This run uses the ASAP7 PDK with modified .lib files. The gates' delay, capacitance and power values were changed, so the results differ from those of the original ASAP7. The other PDK files (.lef, .gds, wire RC) are unchanged.

===== config.mk =====
export PLATFORM = asap7
export DESIGN_NAME = answer_window_ctrl
export DESIGN_NICKNAME = d
export VERILOG_FILES = /design/src/rtl/answer_window_ctrl.sv
export SDC_FILE = /design/constraint.sdc
export NUM_CORES = 1
export LEC_CHECK = 0
export ABC_AREA = 1
export ABC_CLOCK_PERIOD_IN_PS = 284
export BUFFER_PORTS_ARGS = -buffer_cell BUFx2_ASAP7_75t_R
export CORE_MARGIN = 3
export CORE_UTILIZATION = 49
export CORNER = WC
export DETAILED_ROUTE_END_ITERATION = 8
export PLACE_DENSITY = 0.76
export SLEW_MARGIN = 20
export SYNTH_ARGS = -nofsm -noshare
export SYNTH_HDL_FRONTEND = slang
export SYNTH_SLANG_ARGS = --single-unit
export TNS_END_PERCENT = 30
export WC_NLDM_LIB_FILES = /design/modified/asap7sc7p5t_AO_RVT_SS_nldm_211120.lib /design/modified/asap7sc7p5t_INVBUF_RVT_SS_nldm_220122.lib /design/modified/asap7sc7p5t_OA_RVT_SS_nldm_211120.lib /design/modified/asap7sc7p5t_SIMPLE_RVT_SS_nldm_211120.lib /design/modified/asap7sc7p5t_SEQ_RVT_SS_nldm_220123.lib

===== constraint.sdc =====
# times in ps, capacitances in fF
create_clock -name clk -period 284 [get_ports clk]
set_input_delay 56.8 -clock clk [delete_from_list [all_inputs] [get_ports clk]]
set_output_delay 56.8 -clock clk [all_outputs]
set_load 2 [all_outputs]

===== src/rtl/answer_window_ctrl.sv =====
// Answer-window initiator: arms the countdown timer, captures submit/abort/expiry.
// Optional low-time warning output is built when WINDOW_WARN_EN is defined.
module answer_window_ctrl #(
    parameter int unsigned MAX_ATTEMPTS = 3,
    parameter int unsigned GAP_CYCLES   = 2,
    parameter int unsigned WARN_SECS    = 3
) (
    input  logic       clk,
    input  logic       rst,
    input  logic       req_start,
    input  logic       submit,
    input  logic       answer_ok,
    input  logic       abort,
    input  logic       unlock,
    input  logic [3:0] time_left,
    input  logic       timer_done,
    output logic       start_timer,
    output logic       window_open,
    output logic       result_valid,
    output logic [1:0] result_code,
    output logic [3:0] captured_time,
    output logic [1:0] attempts_left,
    output logic       locked,
    output logic       warn
);

    localparam int unsigned GW = $clog2(GAP_CYCLES + 1);
    localparam logic [1:0] MAX_A = 2'(MAX_ATTEMPTS);
    localparam logic [GW-1:0] GAP_LAST = GW'(GAP_CYCLES - 1);

    localparam logic [1:0] C_PASS    = 2'b00;
    localparam logic [1:0] C_FAIL    = 2'b01;
    localparam logic [1:0] C_TIMEOUT = 2'b10;
    localparam logic [1:0] C_ABORT   = 2'b11;

    if (MAX_ATTEMPTS < 1 || MAX_ATTEMPTS > 3 || GAP_CYCLES < 2 || WARN_SECS > 15)
    begin : g_param_check
        $error("answer_window_ctrl: parameter out of range");
    end

    typedef enum logic [2:0] {
        S_IDLE,
        S_ARM,
        S_OPEN,
        S_REPORT,
        S_GAP,
        S_LOCKED
    } state_t;

    state_t state_q, state_d;

    logic [GW-1:0] gap_cnt_q, gap_cnt_d;
    logic          start_timer_q, start_timer_d;
    logic          window_open_q, window_open_d;
    logic          result_valid_q, result_valid_d;
    logic [1:0]    result_code_q, result_code_d;
    logic [3:0]    captured_time_q, captured_time_d;
    logic [1:0]    attempts_left_q, attempts_left_d;
    logic          locked_q, locked_d;

    logic          end_evt;
    logic [1:0]    end_code;

    // abort outranks submit, which outranks expiry
    always_comb begin
        end_evt  = 1'b0;
        end_code = C_PASS;
        if (abort) begin
            end_evt  = 1'b1;
            end_code = C_ABORT;
        end else if (submit) begin
            end_evt  = 1'b1;
            end_code = answer_ok ? C_PASS : C_FAIL;
        end else if (timer_done) begin
            end_evt  = 1'b1;
            end_code = C_TIMEOUT;
        end
    end

    always_ff @(posedge clk) begin
        if (rst) begin
            state_q <= S_IDLE;
        end else begin
            state_q <= state_d;
        end
    end

    always_comb begin
        state_d = state_q;
        unique case (state_q)
            S_IDLE: begin
                if (req_start) state_d = S_ARM;
            end
            S_ARM: begin
                state_d = S_OPEN;
            end
            S_OPEN: begin
                if (end_evt) state_d = S_REPORT;
            end
            S_REPORT: begin
                state_d = (attempts_left_q == 2'd0) ? S_LOCKED : S_GAP;
            end
            S_GAP: begin
                if (gap_cnt_q == GAP_LAST) state_d = S_IDLE;
            end
            S_LOCKED: begin
                if (unlock) state_d = S_GAP;
            end
            default: begin
                state_d = S_IDLE;
            end
        endcase
    end

    always_comb begin
        gap_cnt_d = '0;
        if (state_q == S_GAP) gap_cnt_d = gap_cnt_q + GW'(1);
    end

    always_comb begin
        result_code_d   = result_code_q;
        captured_time_d = captured_time_q;
        attempts_left_d = attempts_left_q;
        if (state_q == S_OPEN && end_evt) begin
            result_code_d   = end_code;
            captured_time_d = time_left;
            unique case (end_code)
                C_PASS:    attempts_left_d = MAX_A;
                C_ABORT:   attempts_left_d = attempts_left_q;
                default: begin
                    if (attempts_left_q != 2'd0)
                        attempts_left_d = attempts_left_q - 2'd1;
                end
            endcase
        end
        if (state_q == S_LOCKED && unlock) attempts_left_d = MAX_A;
    end

    // status flags are registered copies of the upcoming state
    always_comb begin
        start_timer_d  = (state_d == S_ARM) || (state_d == S_OPEN);
        window_open_d  = (state_d == S_OPEN);
        result_valid_d = (state_d == S_REPORT);
        locked_d       = (state_d == S_LOCKED);
    end

    always_ff @(posedge clk) begin
        if (rst) begin
            gap_cnt_q       <= '0;
            start_timer_q   <= 1'b0;
            window_open_q   <= 1'b0;
            result_valid_q  <= 1'b0;
            result_code_q   <= C_PASS;
            captured_time_q <= 4'd0;
            attempts_left_q <= MAX_A;
            locked_q        <= 1'b0;
        end else begin
            gap_cnt_q       <= gap_cnt_d;
            start_timer_q   <= start_timer_d;
            window_open_q   <= window_open_d;
            result_valid_q  <= result_valid_d;
            result_code_q   <= result_code_d;
            captured_time_q <= captured_time_d;
            attempts_left_q <= attempts_left_d;
            locked_q        <= locked_d;
        end
    end

`ifdef WINDOW_WARN_EN
    logic warn_q, warn_d;

    always_comb begin
        warn_d = (state_q == S_OPEN) && (state_d == S_OPEN) &&
                 (time_left <= 4'(WARN_SECS));
    end

    always_ff @(posedge clk) begin
        if (rst) begin
            warn_q <= 1'b0;
        end else begin
            warn_q <= warn_d;
        end
    end

    assign warn = warn_q;
`else
    assign warn = 1'b0;
`endif

    assign start_timer   = start_timer_q;
    assign window_open   = window_open_q;
    assign result_valid  = result_valid_q;
    assign result_code   = result_code_q;
    assign captured_time = captured_time_q;
    assign attempts_left = attempts_left_q;
    assign locked        = locked_q;

endmodule


===== asap7_excerpts/config.mk =====
# Excerpt of asap7/config.mk
# A value set with ?= is a default, which the design's own settings replace.
export DONT_USE_CELLS          = *x1p*_ASAP7* *xp*_ASAP7*
export DONT_USE_CELLS          += SDF* ICG*
export PLACE_DENSITY ?= 0.60
export MIN_ROUTING_LAYER       ?= M2
export MIN_CLK_ROUTING_LAYER   ?= M4
export MAX_ROUTING_LAYER       ?= M7

===== asap7_excerpts/tech.lef =====
# Excerpt of asap7/lef/asap7_tech_1x_201209.lef
LAYER M2
  TYPE ROUTING ;
  DIRECTION HORIZONTAL ;
  WIDTH 0.018 ;
  PITCH 0.045 0.036 ;
END M2
LAYER M3
  TYPE ROUTING ;
  DIRECTION VERTICAL ;
  PITCH 0.036 ;
  WIDTH 0.018 ;
END M3
LAYER M4
  TYPE ROUTING ;
  DIRECTION HORIZONTAL ;
  PITCH 0.048 ;
  WIDTH 0.024 ;
END M4
LAYER M5
  TYPE ROUTING ;
  DIRECTION VERTICAL ;
  PITCH 0.048 ;
  WIDTH 0.024 ;
END M5
LAYER M6
  TYPE ROUTING ;
  DIRECTION HORIZONTAL ;
  PITCH 0.064 ;
  WIDTH 0.032 ;
END M6
LAYER M7
  TYPE ROUTING ;
  DIRECTION VERTICAL ;
  PITCH 0.064 ;
  WIDTH 0.032 ;
  TYPE ROUTING ;
  DIRECTION VERTICAL ;
END M7
# Excerpt of asap7/lef/asap7sc7p5t_28_R_1x_220121a.lef
SITE asap7sc7p5t
  CLASS CORE ;
  SIZE 0.054 BY 0.270 ;
END asap7sc7p5t

===== asap7_excerpts/setRC.tcl =====
# Excerpt of asap7/setRC.tcl
# Resistance in kohm and capacitance in fF, per um of wire. Final timing uses extracted values instead.
set_layer_rc -layer M2 -resistance 4.62311E-02 -capacitance 1.84542E-01
set_layer_rc -layer M3 -resistance 3.63251E-02 -capacitance 1.53955E-01
set_layer_rc -layer M4 -resistance 2.03083E-02 -capacitance 1.89434E-01
set_layer_rc -layer M5 -resistance 1.93005E-02 -capacitance 1.71593E-01
set_layer_rc -layer M6 -resistance 1.18619E-02 -capacitance 1.76146E-01
set_layer_rc -layer M7 -resistance 1.25311E-02 -capacitance 1.47030E-01
set_wire_rc -signal -resistance 3.23151E-02 -capacitance 1.73323E-01
set_wire_rc -clock -resistance 5.13971E-02 -capacitance 1.44549E-01

===== asap7_excerpts/modified/cells.lib =====
/* Modified .lib (not the original ASAP7 values) */
/* Excerpt of the modified library that the flow read. It holds, for a selection of cell families,
   the type with the most instances after synthesis of run 1. It also covers part of the worst setup
   path after synthesis of run 1. Some of that path's arcs have their delay table, with only the
   index points near the path's slews and loads. The other tables are samples, cut to their first
   index points. All files have the units and conditions of the first. Other cells, attributes and
   tables are omitted. */
/* /design/modified/asap7sc7p5t_AO_RVT_SS_nldm_211120.lib (modified) */
library (asap7sc7p5t_AO_RVT_SS_nldm_211120) {
  delay_model : table_lookup;
  capacitive_load_unit (1,ff);
  leakage_power_unit : "1pW";
  time_unit : "1ps";
  voltage_unit : "1V";
  input_threshold_pct_fall : 50;
  input_threshold_pct_rise : 50;
  nom_voltage : 0.63;
  output_threshold_pct_fall : 50;
  output_threshold_pct_rise : 50;
  slew_lower_threshold_pct_fall : 10;
  slew_lower_threshold_pct_rise : 10;
  slew_upper_threshold_pct_fall : 90;
  slew_upper_threshold_pct_rise : 90;
  lu_table_template (delay_template_7x7_x1) {
    variable_1 : input_net_transition;
    variable_2 : total_output_net_capacitance;
  }
  cell (AOI21x1_ASAP7_75t_R) {
    area : 0.11664;
    leakage_power () {
      value : 1121.44;
    }
    pin (Y) {
      direction : output;
      function : "(!A1 * !B) + (!A2 * !B)";
      max_capacitance : 23.04;
      timing () {
        related_pin : "A1";
        timing_sense : negative_unate;
        timing_type : combinational;
        cell_rise (delay_template_7x7_x1) {
          index_1 ("5, 10, 20");
          index_2 ("0.36, 0.72, 1.44");
          values ( \
            "8.91293, 10.732, 14.2345", \
            "9.79272, 11.625, 15.1782", \
            "11.4577, 13.3795, 16.9514" \
          );
        }
      }
    }
    pin (A1) {
      direction : input;
      capacitance : 1.09122;
    }
    pin (A2) {
      direction : input;
      capacitance : 0.938473;
    }
    pin (B) {
      direction : input;
      capacitance : 1.13033;
    }
  }
}
/* /design/modified/asap7sc7p5t_INVBUF_RVT_SS_nldm_220122.lib (modified) */
library (asap7sc7p5t_INVBUF_RVT_SS_nldm_211120) {
  lu_table_template (delay_template_7x7_x1) {
    variable_1 : input_net_transition;
    variable_2 : total_output_net_capacitance;
  }
  power_lut_template (power_template_7x7_x1) {
    variable_1 : input_transition_time;
    variable_2 : total_output_net_capacitance;
  }
  cell (BUFx6f_ASAP7_75t_R) {
    area : 0.1458;
    leakage_power () {
      value : 4130.13;
    }
    pin (Y) {
      direction : output;
      function : "A";
      max_capacitance : 184.32;
      timing () {
        related_pin : "A";
        timing_sense : positive_unate;
        timing_type : combinational;
        cell_rise (delay_template_7x7_x1) {
          index_1 ("5, 10");
          index_2 ("2.88, 5.76");
          values ( \
            "13.1414, 15.5656", \
            "14.3587, 16.8241" \
          );
        }
      }
    }
    pin (A) {
      direction : input;
      capacitance : 1.0297;
    }
  }
  cell (INVx1_ASAP7_75t_R) {
    area : 0.04374;
    leakage_power () {
      value : 289.935;
    }
    pin (Y) {
      direction : output;
      function : "!A";
      max_capacitance : 46.08;
      internal_power () {
        related_pin : "A";
        rise_power (power_template_7x7_x1) {
          index_1 ("5, 10");
          index_2 ("0.72, 1.44");
          values ( \
            "0.0546507, 0.0554943", \
            "0.0530884, 0.054291" \
          );
        }
      }
    }
    pin (A) {
      direction : input;
      capacitance : 0.688732;
    }
  }
  cell (INVx2_ASAP7_75t_R) {
    area : 0.05832;
    pin (Y) {
      direction : output;
      function : "!A";
      max_capacitance : 92.16;
      timing () {
        related_pin : "A";
        timing_sense : negative_unate;
        timing_type : combinational;
        cell_rise (delay_template_7x7_x1) {
          index_1 ("5, 10, 20, 40");
          index_2 ("1.44, 2.88, 5.76");
          values ( \
            "6.19471, 9.33256, 15.5585", \
            "7.33208, 10.5194, 16.74", \
            "9.6681, 12.9904, 19.208", \
            "12.7995, 17.4487, 24.2302" \
          );
        }
      }
    }
    pin (A) {
      direction : input;
      capacitance : 1.32014;
    }
  }
}
/* /design/modified/asap7sc7p5t_OA_RVT_SS_nldm_211120.lib (modified) */
library (asap7sc7p5t_OA_RVT_SS_nldm_211120) {
  lu_table_template (delay_template_7x7_x1) {
    variable_1 : input_net_transition;
    variable_2 : total_output_net_capacitance;
  }
  cell (OAI21x1_ASAP7_75t_R) {
    area : 0.11664;
    leakage_power () {
      value : 1756.47;
    }
    pin (Y) {
      direction : output;
      function : "(!A1 * !A2) + (!B)";
      max_capacitance : 46.08;
      timing () {
        related_pin : "A2";
        timing_sense : negative_unate;
        timing_type : combinational;
        cell_rise (delay_template_7x7_x1) {
          index_1 ("10, 20, 40");
          index_2 ("0.72, 1.44, 2.88");
          values ( \
            "9.98771, 12.8073, 18.4201", \
            "11.5369, 14.3704, 19.9588", \
            "14.0398, 17.2442, 23.1022" \
          );
        }
      }
    }
    pin (A1) {
      direction : input;
      capacitance : 1.27502;
    }
    pin (A2) {
      direction : input;
      capacitance : 1.08422;
    }
    pin (B) {
      direction : input;
      capacitance : 1.44777;
    }
  }
}
/* /design/modified/asap7sc7p5t_SIMPLE_RVT_SS_nldm_211120.lib (modified) */
library (asap7sc7p5t_SIMPLE_RVT_SS_nldm_211120) {
  lu_table_template (delay_template_7x7_x1) {
    variable_1 : input_net_transition;
    variable_2 : total_output_net_capacitance;
  }
  power_lut_template (power_template_7x7_x1) {
    variable_1 : input_transition_time;
    variable_2 : total_output_net_capacitance;
  }
  cell (NAND2x1_ASAP7_75t_R) {
    area : 0.08748;
    leakage_power () {
      value : 917.91;
    }
    pin (Y) {
      direction : output;
      function : "(!A) + (!B)";
      max_capacitance : 46.08;
      timing () {
        related_pin : "B";
        timing_sense : negative_unate;
        timing_type : combinational;
        cell_fall (delay_template_7x7_x1) {
          index_1 ("10, 20, 40, 80");
          index_2 ("0.72, 1.44");
          values ( \
            "6.73842, 8.76689", \
            "8.60095, 10.9124", \
            "11.102, 14.2761", \
            "14.2114, 18.5654" \
          );
        }
      }
      internal_power () {
        related_pin : "B";
        rise_power (power_template_7x7_x1) {
          index_1 ("5, 10, 20");
          index_2 ("0.72, 1.44, 2.88");
          values ( \
            "0.116125, 0.119758, 0.1224", \
            "0.111356, 0.115904, 0.119054", \
            "0.107653, 0.110106, 0.114698" \
          );
        }
      }
    }
    pin (A) {
      direction : input;
      capacitance : 0.776915;
    }
    pin (B) {
      direction : input;
      capacitance : 0.776533;
    }
  }
  cell (NAND2x2_ASAP7_75t_R) {
    area : 0.1458;
    pin (Y) {
      direction : output;
      function : "(!A) + (!B)";
      max_capacitance : 92.16;
      timing () {
        related_pin : "B";
        timing_sense : negative_unate;
        timing_type : combinational;
        cell_fall (delay_template_7x7_x1) {
          index_1 ("5, 10, 20, 40");
          index_2 ("1.44, 2.88, 5.76");
          values ( \
            "5.80687, 7.89333, 11.8816", \
            "6.88332, 8.9574, 12.9894", \
            "8.72323, 11.0242, 15.0579", \
            "11.2086, 14.4028, 19.3684" \
          );
        }
      }
    }
    pin (A) {
      direction : input;
      capacitance : 1.50462;
    }
    pin (B) {
      direction : input;
      capacitance : 1.6052;
    }
  }
  cell (NOR2x1_ASAP7_75t_R) {
    area : 0.08748;
    leakage_power () {
      value : 689.79;
    }
    pin (Y) {
      direction : output;
      function : "(!A * !B)";
      max_capacitance : 46.08;
    }
    pin (A) {
      direction : input;
      capacitance : 1.06243;
    }
    pin (B) {
      direction : input;
      capacitance : 1.07989;
    }
  }
  cell (NOR2x2_ASAP7_75t_R) {
    area : 0.1458;
    pin (Y) {
      direction : output;
      function : "(!A * !B)";
      max_capacitance : 92.16;
      timing () {
        related_pin : "B";
        timing_sense : negative_unate;
        timing_type : combinational;
        cell_fall (delay_template_7x7_x1) {
          index_1 ("10, 20, 40, 80");
          index_2 ("2.88, 5.76");
          values ( \
            "12.1203, 17.6651", \
            "14.9567, 20.4482", \
            "20.0127, 26.2564", \
            "27.2294, 35.8536" \
          );
        }
      }
    }
    pin (A) {
      direction : input;
      capacitance : 2.04545;
    }
    pin (B) {
      direction : input;
      capacitance : 2.17776;
    }
  }
  cell (OR4x1_ASAP7_75t_R) {
    area : 0.10206;
    leakage_power () {
      value : 795.372;
    }
    pin (Y) {
      direction : output;
      function : "(A) + (B) + (C) + (D)";
      max_capacitance : 46.08;
      timing () {
        related_pin : "A";
        timing_sense : positive_unate;
        timing_type : combinational;
        cell_rise (delay_template_7x7_x1) {
          index_1 ("5, 10, 20");
          index_2 ("0.72, 1.44, 2.88");
          values ( \
            "18.1732, 22.7736, 31.5868", \
            "19.9398, 24.541, 33.4023", \
            "23.2731, 27.8839, 36.6427" \
          );
        }
      }
    }
    pin (A) {
      direction : input;
      capacitance : 0.542908;
    }
    pin (B) {
      direction : input;
      capacitance : 0.499682;
    }
    pin (C) {
      direction : input;
      capacitance : 0.495736;
    }
    pin (D) {
      direction : input;
      capacitance : 0.514447;
    }
  }
  cell (TIELOx1_ASAP7_75t_R) {
    area : 0.04374;
    leakage_power () {
      value : 1.07254;
    }
    pin (L) {
      direction : output;
      function : "0";
    }
  }
  cell (XOR2x2_ASAP7_75t_R) {
    area : 0.16038;
    leakage_power () {
      value : 2073.66;
    }
    pin (Y) {
      direction : output;
      function : "(A * !B) + (!A * B)";
      max_capacitance : 92.16;
      timing () {
        related_pin : "A";
        timing_sense : positive_unate;
        timing_type : combinational;
        when : "!B";
        cell_rise (delay_template_7x7_x1) {
          index_1 ("5, 10");
          index_2 ("1.44, 2.88, 5.76");
          values ( \
            "32.7206, 38.7684, 49.1889", \
            "34.1634, 40.1983, 50.6114" \
          );
        }
      }
    }
    pin (A) {
      direction : input;
      capacitance : 0.737112;
    }
    pin (B) {
      direction : input;
      capacitance : 0.784006;
    }
  }
}
/* /design/modified/asap7sc7p5t_SEQ_RVT_SS_nldm_220123.lib (modified) */
library (asap7sc7p5t_SEQ_RVT_SS_nldm_220123) {
  lu_table_template (delay_template_7x7) {
    variable_1 : input_net_transition;
    variable_2 : total_output_net_capacitance;
  }
  power_lut_template (passive_power_template_7x1) {
    variable_1 : input_transition_time;
  }
  cell (DFFHQNx1_ASAP7_75t_R) {
    area : 0.2916;
    leakage_power () {
      value : 1479.67;
    }
    pin (QN) {
      direction : output;
      function : "IQN";
      max_capacitance : 46.08;
      timing () {
        related_pin : "CLK";
        timing_sense : non_unate;
        timing_type : rising_edge;
        cell_fall (delay_template_7x7) {
          index_1 ("5, 10");
          index_2 ("1.44, 2.88, 5.76");
          values ( \
            "62.5737, 73.1668, 88.5889", \
            "64.0387, 74.6424, 90.0688" \
          );
        }
      }
    }
    pin (CLK) {
      direction : input;
      capacitance : 0.486835;
      internal_power () {
        when : "(!D * !QN)";
        fall_power (passive_power_template_7x1) {
          index_1 ("5, 10");
          values ( \
            "0.406172, 0.404279" \
          );
        }
      }
    }
    pin (D) {
      direction : input;
      capacitance : 0.571951;
    }
    ff (IQN,IQNN) {
      clocked_on : "CLK";
      next_state : "!D";
    }
  }
}

The following results are with the modified .lib, not the original.
Word-level counts from Yosys, hierarchy flattened --
Cells that the tools add are included.
Cells by class: bitwise gates (word level) 2, reductions and logical operators 11, mux-type cells 15, add/subtract/negate cells 2, eq/ne operators 11
Operators with widths (number):
- one-hot mux 3 bit (6 select lines) | 1
- equality test 3 x 2 -> 1 bit (second input constant) | 4
- two-way mux 3 bit | 4
- equality test 3 bit (second input constant) | 3
- two-way mux 2 bit | 4
- equality test 3 x 1 -> 1 bit (second input constant) | 2
- two-way mux 1 bit | 5
- zero test 2 bit | 2
- one-hot mux 2 bit (2 select lines) | 1
- nonzero test 2 bit | 2
- OR reduction 2 bit | 2
- zero test 3 bit | 1
- AND reduction 3 bit | 1
- adder 2 x 1 -> 2 bit (second input constant) | 1
- equality test 2 x 1 -> 1 bit (second input constant) | 1
- equality test 2 bit (second input constant) | 1
- logical AND 1 bit | 2
- NOT 1 bit | 2
- subtractor 2 x 1 -> 2 bit (second input constant) | 1
- logical OR 1 bit | 1
Storage, ports and cells: word-level logic and storage cells 50, output and inout port bits 13, bits of input ports 12, register bits after elaboration 17

Depth between registers and ports, before layout --
Gate-level depths: netlist of run 1.
depth in word-level cells 7, gate-level depth with buffers 8, depth with buffers taken out 8

Worst setup path before layout of run 1 --
No wires, ideal clock.
kind flip-flop to flip-flop, start point reg state_q[2], end point reg start_timer_q, in the netlist start_timer, required time 260.7 ps, period minus slack after synthesis 214.7 ps, stages on the path, launching flop included 8, path buffers 0, slack 69.3 ps, data arrival time 191.4 ps, library setup time 23.3 ps, path through DFFHQNx1 > NAND2x2 > NOR2x2 > NAND2x2 > NAND2x1 > INVx2 > NAND2x2 > OAI21x1
On the way: word-level cells in the longest chain between the ends 4, elaborated cells on any way between the ends 14, those cells by class eq/ne: 7; mux: 5; reduce/logical: 2
Ends and longest elaborated chain:
- start, declared | RTL line 50 | state_t state_q, state_d;
- start signal, assigned | RTL line 84 | state_q <= state_d;
- equality test 3 bit, or another cell as far along | RTL line 90 | unique case (state_q)
- one-hot mux 3 bit (6 select lines) (*) | RTL line 90
- equality test 3 x 1 -> 1 bit / equality test 3 x 2 -> 1 bit (equally long branches) | RTL line 141 | start_timer_d = (state_d == S_ARM) || (state_d == S_OPEN);
- logical OR 1 bit (*) | RTL line 141
- end signal, assigned | RTL line 159 | start_timer_q <= start_timer_d;
- end, declared | RTL line 53 | logic start_timer_q, start_timer_d;
Every way passes the cells marked *; elsewhere a longest branch is shown, timed or not. A chain may end at the register's enable or synchronous reset.

Final worst setup path of run 1 --
start point reg state_q[1], end point reg start_timer_q, in the netlist start_timer
The elaborated chain is that of the path after synthesis.

The excerpt's cells in the synthesized netlist of run 1 --
Cells by type:
- INVx1 | number 29, area of all instances 1.268 µm²
- NAND2x1 | number 24, area of all instances 2.100 µm²
- DFFHQNx1 | number 17, area of all instances 4.957 µm²
- AOI21x1 | number 8, area of all instances 0.933 µm²
- NOR2x1 | number 8, area of all instances 0.700 µm²
- NAND2x2 | number 4, area of all instances 0.583 µm²
- OAI21x1 | number 4, area of all instances 0.467 µm²
- INVx2 | number 3, area of all instances 0.175 µm²
- NOR2x2 | number 2, area of all instances 0.292 µm²
- XOR2x2 | number 1, area of all instances 0.160 µm²
- BUFx6f | number 1, area of all instances 0.146 µm²
- OR4x1 | number 1, area of all instances 0.102 µm²
- TIELOx1 | number 1, area of all instances 0.044 µm²
- types not in the excerpt (7) | number 12, area of all instances 1.531 µm²
- total | number 115, area of all instances 13.457 µm²

Slew, load and delay along the worst setup path after synthesis of run 1 --
No wires, ideal clock.
Launch: kind flip-flop to flip-flop, launch clock arrival 0.0 ps
Arc by arc:
- DFFHQNx1 | arc CLK to QN, transitions rise to fall, input transition 0.0 ps, fanout 5, output load 4.28 fF, cell delay 79.2 ps
- NAND2x2 | arc A to Y, transitions fall to rise, input transition 55.0 ps, fanout 3, output load 4.60 fF, cell delay 27.1 ps
- NOR2x2 | arc B to Y, transitions rise to fall, input transition 32.5 ps, fanout 3, output load 3.37 fF, cell delay 19.1 ps
- NAND2x2 | arc B to Y, transitions fall to rise, input transition 19.5 ps, fanout 8, output load 6.52 fF, cell delay 21.7 ps
- NAND2x1 | arc B to Y, transitions rise to fall, input transition 36.0 ps, fanout 1, output load 1.32 fF, cell delay 13.1 ps
- INVx2 | arc A to Y, transitions fall to rise, input transition 14.5 ps, fanout 1, output load 1.61 fF, cell delay 8.8 ps
- NAND2x2 | arc B to Y, transitions rise to fall, input transition 10.4 ps, fanout 3, output load 4.86 fF, cell delay 11.8 ps
- OAI21x1 | arc A2 to Y, transitions fall to rise, input transition 18.0 ps, fanout 1, output load 0.57 fF, cell delay 10.6 ps
End of the path: data arrival time 191.4 ps, required time 260.7 ps, slack 69.3 ps

The following results are with the modified .lib, not the original.
==> flow_metrics.tcl, run 1 <==
set metrics [dict create \
    ys_warn_count 1 \
    r2r-start "state_q[1]" \
    crit_type "reg2reg" \
    worstSetupStartpointType "register" \
    cts_setup_buffers 0 \
    clockBufferDepth 2 \
    wire_per_inst_um 1.420 \
    drt_iter0_markers 21 \
    timing.final.crit_share_pct 81.87 \
    critPathMostFrequentCell "NAND2x2" \
    power_frac_seq_pct 52.5 \
    synth_cells 115 \
    final_common_cell "INVx1" \
    ir_drop_mv 3.091 \
    grt_usage_pct 2.532 \
    die-area_sq_um 126.3 \
    ys_ff_latch 17 \
    finalHoldViolCount 0 \
    switching_share_pct 36.06 \
    die_h_um 11.24 \
    hold_buffers 0 \
    skew_ps 3.862 \
    die_x_um 11.24 \
    cts_resized 0 \
    m2Wirelength_um 89 \
    crit_path_max_fanout 8 \
    grt_pass1_vias 850 \
    tightest_slew_ps 105.0 \
    portBuffers 23 \
    synth_area_sq_um 13.46 \
    hold_class "in2reg" \
    io-pin-count 25 \
    numCtsBuffers 3 \
    initial_utilization_pct 53.41 \
    n_antenna_cell 0 \
    grt_overflow_total 0 \
    p_comb_share_pct 24.8 \
    htree_levels 1 \
    use_m4_pct 1.820 \
    outcome "finished, final reports clean" \
    grt_start_max_net_pins 10 \
    crit_required_ps 312 \
    drc 0 \
    final_nets 153 \
    synth_cell_type_count 20 \
    crit_chain "NOR2x2, NAND2x2, NAND2x1, INVx2, NAND2x2, OAI21x1" \
    areaGrowthSynthToFinish_pct 20.80 \
    tritoncts "done" \
    cts.sinks 17 \
    powerDensity_nw_per_um2 6912 \
    crit_arrival_ps 260 \
    dr_wl_m4_um 28 \
    clk_pin_slew_ps 32 \
    cpMaxStageDelayCell "DFFHQNx1" \
    drtPass1Iterations 2 \
    register_area_sq_um 4.957 \
    syn_area_per_cell_sq_um 0.1170 \
    busiest_layer "M2" \
    synth_nets 127 \
    clk_latency_ps 41 \
    m2_usage_pct 4.800 \
    place_area_sq_um 15.94 \
    root_buffer "BUFx2" \
    max_freq_mhz 4301 \
    worstSetupStartpoint "state_q[1]" \
    worst_path_largest_cell_delay_ps 107 \
    drive_above_1_share_pct 28.57 \
    grt_pass1_wl_um 400 \
    multi_input_area_sq_um 6.678 \
    gp_congestion 0.4778 \
    core_sq_um 25.19 \
    max_cap_violations 0 \
    slew_headroom_pct 67.19 \
    routed_wl_um 250 \
    period_minus_slack_ps 232.5 \
    clkPwrFrac_pct 22.7 \
    m3WireLength_um 110 \
    rows 18 \
    dp_hpwl_um 221 \
    ys_seq_area_share_pct 36.84 \
    rsz0062_at_grt "no" \
    total_leakage_power_uw 0.1194 \
    setup_viol 0 \
    fill_cells 149 \
    report.final.slew_viol_count 0 \
    power.internal_uw 71.73 \
    via_count 867 \
    use_m3_pct 4.517 \
    routed_via_density 4.926 \
    crit_path_end_kind "register" \
    post-route-cell-area_sq_um 16.26 \
    worstHoldStart "time_left[1]" \
    drt.antenna.violating_nets 0 \
    dp.cells 172 \
    final_cells 176 \
    power.switching_uw 40.52 \
    final_cell_mix "29 x INVx1, 26 x BUFx2, 24 x NAND2x1" \
    finalPower_uw 112.4 \
    finalSetupTns_ps 0 \
]
-- synthesized netlist by cell type --
cell	number	area share (%)
OA211x2	1	0.87
OAI21x1	4	3.5
OR4x1	1	0.76
TIELOx1	1	0.33
NAND2x1	24	16
NOR2x1	8	5.2
NOR2x2	2	2.2
XOR2x2	1	1.2
AO21x1	2	1.3
INVx1	29	9.4
NAND3x1	5	6.0
OA21x2	1	0.76
OAI22x1	1	1.1
INVx2	3	1.3
AOI21x1	8	6.9
DFFHQNx1	17	37
BUFx2	1	0.54
BUFx6f	1	1.1
BUFx4f	1	0.87
NAND2x2	4	4.3
-- registers in the layout, summed over array words and instances (netlist names) --
| signal | cells |
|---|---|
| window_open | 1 |
| start_timer | 1 |
| result_code | 2 |
| gap_cnt_q | 2 |
| locked | 1 |
| captured_time | 4 |
| attempts_left | 2 |
| state_q | 3 |
| result_valid | 1 |
-- metal layers --
layer | share of wire (%) | vias to the layer above
M1 | - | 383
M2 | 36 | 432
M3 | 44 | 35
M4 | 11 | 17
M5 | 8.4 | 0
M6 | 0 | 0
M7 | 0 | -
-- power groups by stage --
stage / Combinational [uW] / Sequential, uW / Clock, uW
final: 27.8 / 59.0 / 25.5
after global routing: 29.9 / 59.2 / 27.2
after detailed placement: 28.1 / 60.9 / 0
after global placement: 27.7 / 60.8 / 0
after floorplan: 24.0 / 59.6 / 0
after CTS: 28.2 / 59.0 / 25.7
-- path summary, 6_finish.rpt --
kind                 endpoint  slack, ps  cells after the start
max               start_timer         51                      6
min          captured_time[1]         31                      3
max reg2reg       start_timer         51                      6
min reg2reg  captured_time[0]         72                      3
-- cells by family after synthesis --
kind of cell              after synthesis  share of synthesized area (%)
AOI/OAI and AO/OA                      17                          14.41
xor gates and xnor gates                1                          1.192
buffers and inverters                  35                          13.22
DFF                                    17                          36.84
other                                   1                         0.3250
and+or+nand+nor                        44                          34.02
-- stage by stage --
step / hold slack (ps) / util, % / worst slack (ps)
2_1_floorplan: 62.43 / - / 69.29
5_1_grt: 31.08 / 64.53 / 45.05
6_report: 31.36 / 64.53 / 51.49
3_5_place_dp: 72.42 / 63.25 / 49.26
3_3_place_gp: 71.59 / 63.25 / 54.63
4_1_cts: 32.06 / 64.53 / 52.34
-- worst max-delay path, delay by kind of cell (launching register included) --
family,cells,cell delay [ps]
buf+inv,1,9
simple gates,4,90
flops,1,107
compound gates,1,11
-- area by class of cell --
| class | instances | area share [%] |
|---|---|---|
| Multi-Input combinational cell | 62 | 41.08 |
| Sequential cell | 17 | 30.49 |
| Timing Repair Buffer | 24 | 10.85 |
| Inverter | 32 | 8.879 |
| Tap cell | 36 | 6.457 |
| Clock buffer | 4 | 1.973 |
| Tie cell | 1 | 0.2691 |
Power figures use the tool's default switching activity.
==> run 2: changes to the inputs <==
ABC_AREA = 0   (was 1)
ABC_CLOCK_PERIOD_IN_PS = 220   (was 284)
PLACE_DENSITY = 0.77   (was 0.76)
clock period = 220 ps   (was 284 ps; I/O delays follow)
The following results are with the modified .lib, not the original.
==> flow_metrics.tcl, run 2 <==
set metrics [dict create \
    outcome "finished, violations left" \
    failed_checks "negative setup slack" \
    grt_pass1_vias 917 \
    routed_wl_um 270 \
    skew_ps 4.083 \
    n_antenna_cell 0 \
    drive_above_1_share_pct 59.70 \
    rsz0062_at_grt "yes" \
    final_cell_mix "26 x BUFx2, 17 x INVx1, 17 x DFFHQNx1, 17 x BUFx3, 6 x OR2x2" \
    syn_area_per_cell_sq_um 0.1326 \
    finalSetupTns_ps -259.8 \
    drt.antenna.violating_nets 0 \
    fin_util_pct 74.21 \
    worstSetupStartpointType "register" \
    grt_overflow_total 0 \
    synth-async-reset-ratio_pct 0 \
    synth-main-ff-cell "DFFHQNx1" \
    synth_area_sq_um 12.20 \
    powerDensity_nw_per_um2 10960 \
    r2r_slack_ps -29 \
    synth_cell_type_count 28 \
    crit_type "reg2reg" \
    synthMostInstantiatedCell "INVx1" \
    ys_seq_area_share_pct 40.62 \
    slew_headroom_pct 83.12 \
    drc 0 \
    drtPass1Iterations 2 \
    io-pin-count 25 \
    total_leakage_power_uw 0.1490 \
    yosys.area.top_type_share_pct 40.62 \
    clockBufferDepth 2 \
    core_sq_um 22.56 \
    tightest_slew_ps 54.02 \
    hold_buffers 0 \
    die_x_um 10.99 \
    crit_path_max_fanout 3 \
    yosys-top-cells-area "DFFHQNx1 41%, INVx1 6.5%, OA211x2 4.8%" \
    synth_area_leader_cell "DFFHQNx1" \
    grt_start_max_net_pins 11 \
    max_freq_mhz 4008 \
    dp_hpwl_um 226.4 \
    areaGrowthSynthToFinish_pct 37.16 \
    hold_class "in2reg" \
    routed_via_density 5.470 \
    setup_slack_ps -29.48 \
    htree_levels 1 \
    gp_congestion 0.4942 \
    ys_warn_count 1 \
    crit_required_ps 259 \
    setup_viol 14 \
    grt_pass1_wl_um 419 \
    tritoncts "done" \
    timing.final.crit_share_pct 113.4 \
    period_minus_slack_ps 249.5 \
    grt_usage_pct 2.730 \
    ir_drop_mv 5.624 \
    rows 17 \
    finalHoldViolCount 0 \
    hold_ws_ps 19.07 \
    largest_register_ffs 4 \
    portBuffers 23 \
    max_cap_violations 0 \
    die_h_um 10.99 \
    final_nets 147 \
    dp_slack_ps -26.15 \
    synth_cells 92 \
    numCtsBuffers 3 \
    drt_iter0_markers 42 \
    ys_ff_latch 17 \
    initial_utilization_pct 54.10 \
    wire_per_inst_um 1.607 \
    post-route-cell-area_sq_um 16.74 \
    final_common_cell "BUFx2" \
    die-area_sq_um 120.8 \
    place_area_sq_um 15.76 \
    crit_arrival_ps 288 \
    cts.sinks 17 \
    via_count 919 \
    report.final.slew_viol_count 0 \
    synth_nets 104 \
    clk_latency_ps 42 \
    synth_common_cells "18 x INVx1, 17 x DFFHQNx1, 6 x OR2x2" \
    clk_pin_slew_ps 34 \
    root_buffer "BUFx2" \
    crit_path_end_kind "register" \
]
[run 2: cell count changes in the layout (fill, tap and decap cells not counted), moves of 4 or more]
cell,delta
NOR2x1,-7
OA211x2,+4
BUFx3,+16
OAI21x1,-4
NAND2x1,-22
AND2x2,+4
AND4x1,+4
OR2x2,+6
INVx1,-12
BUFx6f,+4
NAND3x1,-4
AOI21x1,-8
[run 2: layout make-up]
type / count / area [sq um]
clock buffers: 3 / 0.2187
clock inverters: 1 / 0.05832
fillers: 124 / 5.817
inverters: 18 / 0.8019
multi-input cells: 50 / 5.919
flip-flops and latches: 17 / 4.957
well taps: 34 / 0.9914
tie cells: 1 / 0.04374
repair buffers: 44 / 3.747
[run 2: power breakdown]
part           total, uW  internal, uW  switching (uW)  leakage, uW
Clock               31.1          6.96            24.1      0.00235
Combinational       69.1          31.0            38.0        0.125
Sequential          83.3          79.1            4.17       0.0217
Total                184           117            66.3        0.149
[run 2: what timing repair did]
| action | 4_1_cts | 5_1_grt |
|---|---|---|
| setup endpoints to repair | 12 | 15 |
| resized for setup | 5 | 3 |
| setup buffers | 1 | 2 |
| pin swaps | 6 | 3 |
[run 2: cell families (layout without fill, tap and decap cells)]
family                    count (synthesis)  count (layout)  synth area share, %
DFF                                      17              17                40.62
AOI/OAI and AO/OA                        15              15                14.22
xor gates and xnor gates                  2               2                2.748
buffers and inverters                    24              66                13.50
other                                     1               1               0.3584
and+or+nand+nor                          33              33                28.55
[run 2: per-stage QoR]
stage / total power, uW / cells
6_report: 183.5 / 168
5_1_grt: 191.2 / 168
4_1_cts: 181.3 / 166
3_5_place_dp: 147.5 / 161
3_3_place_gp: 146.6 / 161
2_1_floorplan: 130.7 / 92
[run 2: worst max-delay path, cell delays in order, from the launching register on]
cell,delay [ps]
DFFHQNx1,76
BUFx3,26
OR3x1,41
AO21x1,29
AND3x4,38
OR2x6,36
[run 2: path summary, 6_finish.rpt]
check,depth (start not counted),endpoint,startpoint
hold / removal,3,result_code[0],rst
hold reg to reg,2,captured_time[3],captured_time[3]
setup / recovery,5,start_timer,state_q[0]
setup reg to reg,5,start_timer,state_q[0]
[run 2: per-layer routing]
metal / up-vias / track usage [%] / wire (um)
M7: - / 0 / 0
M6: 0 / 0 / 0
M5: 2 / 2.536 / 30
M4: 18 / 1.960 / 36
M3: 43 / 4.589 / 117
M2: 476 / 4.595 / 85
M1: 380 / - / -
==> run 3: changes to the inputs <==
PLACE_DENSITY = 0.76   (was 0.77)
The following results are with the modified .lib, not the original.
==> flow_metrics.tcl, run 3 (synthesis gave the netlist of run 2 again) <==
set metrics [dict create \
    fill_cells 114 \
    clk_latency_ps 43 \
    hold_ws_ps 19.52 \
    worstSetupStartpointType "register" \
    portBuffers 23 \
    report.final.slew_viol_count 0 \
    die_x_um 10.99 \
    period_minus_slack_ps 242.2 \
    setup_slack_ps -22.23 \
    ir_drop_mv 5.372 \
    crit_path_end_kind "register" \
    wire_per_inst_um 1.727 \
    cp_top_family "simple AND/OR/NAND/NOR gates" \
    areaGrowthSynthToFinish_pct 38.72 \
    grt_pass1_vias 993 \
    core_sq_um 22.56 \
    io-pin-count 25 \
    root_buffer "BUFx2" \
    clockBufferDepth 2 \
    cpMaxStageDelayCell "DFFHQNx1" \
    initial_utilization_pct 54.10 \
    crit_required_ps 252 \
    dp_slack_ps -22.77 \
    die_h_um 10.99 \
    n_antenna_cell 0 \
    routed_wl_um 297 \
    drtPass1Iterations 4 \
    grt_usage_pct 3.050 \
    dp_hpwl_um 243.2 \
    grt_start_max_net_pins 11 \
    largest_register_ffs 4 \
    numCtsBuffers 3 \
    worst_path_largest_cell_delay_ps 68 \
    skew_ps 4.183 \
    drt_iter0_markers 10 \
    finalHoldViolCount 0 \
    via_count 953 \
    timing.final.crit_share_pct 110.1 \
    worstSetupStartpoint "state_q[0]" \
    grt_pass1_wl_um 462 \
    rows 17 \
    tightest_slew_ps 56.13 \
    htree_levels 1 \
    grt_overflow_total 0 \
    finalPower_uw 185.2 \
    die-area_sq_um 120.8 \
    finalSetupTns_ps -151.5 \
    slew_headroom_pct 82.46 \
    clk_pin_slew_ps 34 \
    gp_congestion 0.4979 \
    max_freq_mhz 4128 \
    crit_chain "BUFx3, XOR2x1, AND3x2, AND3x4, OR2x6" \
    routed_via_density 5.541 \
    crit_path_max_fanout 2 \
    worstHoldStart "rst" \
    rsz0062_at_grt "yes" \
    cts.sinks 17 \
    tritoncts "done" \
    setup_viol 10 \
    crit_arrival_ps 274 \
    drt.antenna.violating_nets 0 \
    final_common_cell "BUFx2" \
    max_cap_violations 0 \
    drive_above_1_share_pct 60.14 \
    worst-path-buf-inv 1 \
    crit_type "reg2reg" \
    failed_checks "negative setup slack" \
    final_nets 151 \
    hold_class "in2reg" \
    final_cell_mix "26 x BUFx2, 22 x BUFx3, 17 x INVx1, 17 x DFFHQNx1, 6 x OR2x2" \
    r2r-start "state_q[0]" \
    powerDensity_nw_per_um2 10940 \
    outcome "finished, violations left" \
    total_leakage_power_uw 0.1521 \
    drc 0 \
]
==> run 3: tightest hold or removal path: stages <==
cell and delay (ps):
BUFx2 13, BUFx3 15, AOI211x1 9
==> run 3: through the flow <==
| step | std cells | utilization, % | area, sq um |
|---|---|---|---|
| floorplan | 92 | - | 12.20 |
| global placement | 164 | 70.78 | 15.97 |
| detailed placement | 164 | 70.78 | 15.97 |
| CTS | 172 | 74.73 | 16.85 |
| global route | 172 | 75.05 | 16.93 |
| finish | 172 | 75.05 | 16.93 |
==> run 3: per-layer routing <==
metal  vias to the layer above  global-route usage [%]  wire length (um)  part of all wire (%)
M3                          65                   5.922               133                    45
M5                           0                   2.503                30                    10
M4                          21                   2.025                43                    14
M1                         389                       -                 -                     -
M2                         478                   4.654                89                    30
M6                           0                       0                 0                     0
M7                           -                       0                 0                     0
==> run 3: path summary, 6_finish.rpt <==
path | cells after the start | slack [ps] | endpoint
worst min register to register | 2 | 79 | captured_time[3]
worst max register to register | 5 | -22 | start_timer
worst min-delay path | 3 | 20 | result_code[0]
worst max-delay path | 5 | -22 | start_timer
==> run 3: what timing repair did <==
action,CTS,global route
pin swaps,7,4
setup buffers,4,0
setup endpoints to repair,10,14
hold buffers,0,0
gates resized for setup,5,2
==> run 3: power by group <==
part           internal [uW]  switching, uW
logic                   31.1           39.0
registers               79.1           3.78
clock network           6.96           25.0
==> run 3: final cells by class <==
| cell class | instances | area [sq um] | area share, % |
|---|---|---|---|
| clock buffers | 3 | 0.2187 | 1.292 |
| well taps | 34 | 0.9914 | 5.857 |
| multi-input cells | 50 | 5.803 | 34.28 |
| clock inverters | 1 | 0.05832 | 0.3445 |
| repair buffers | 48 | 4.039 | 23.86 |
| tie cells | 1 | 0.04374 | 0.2584 |
| inverters | 18 | 0.8165 | 4.823 |
| flip-flops and latches | 17 | 4.957 | 29.29 |
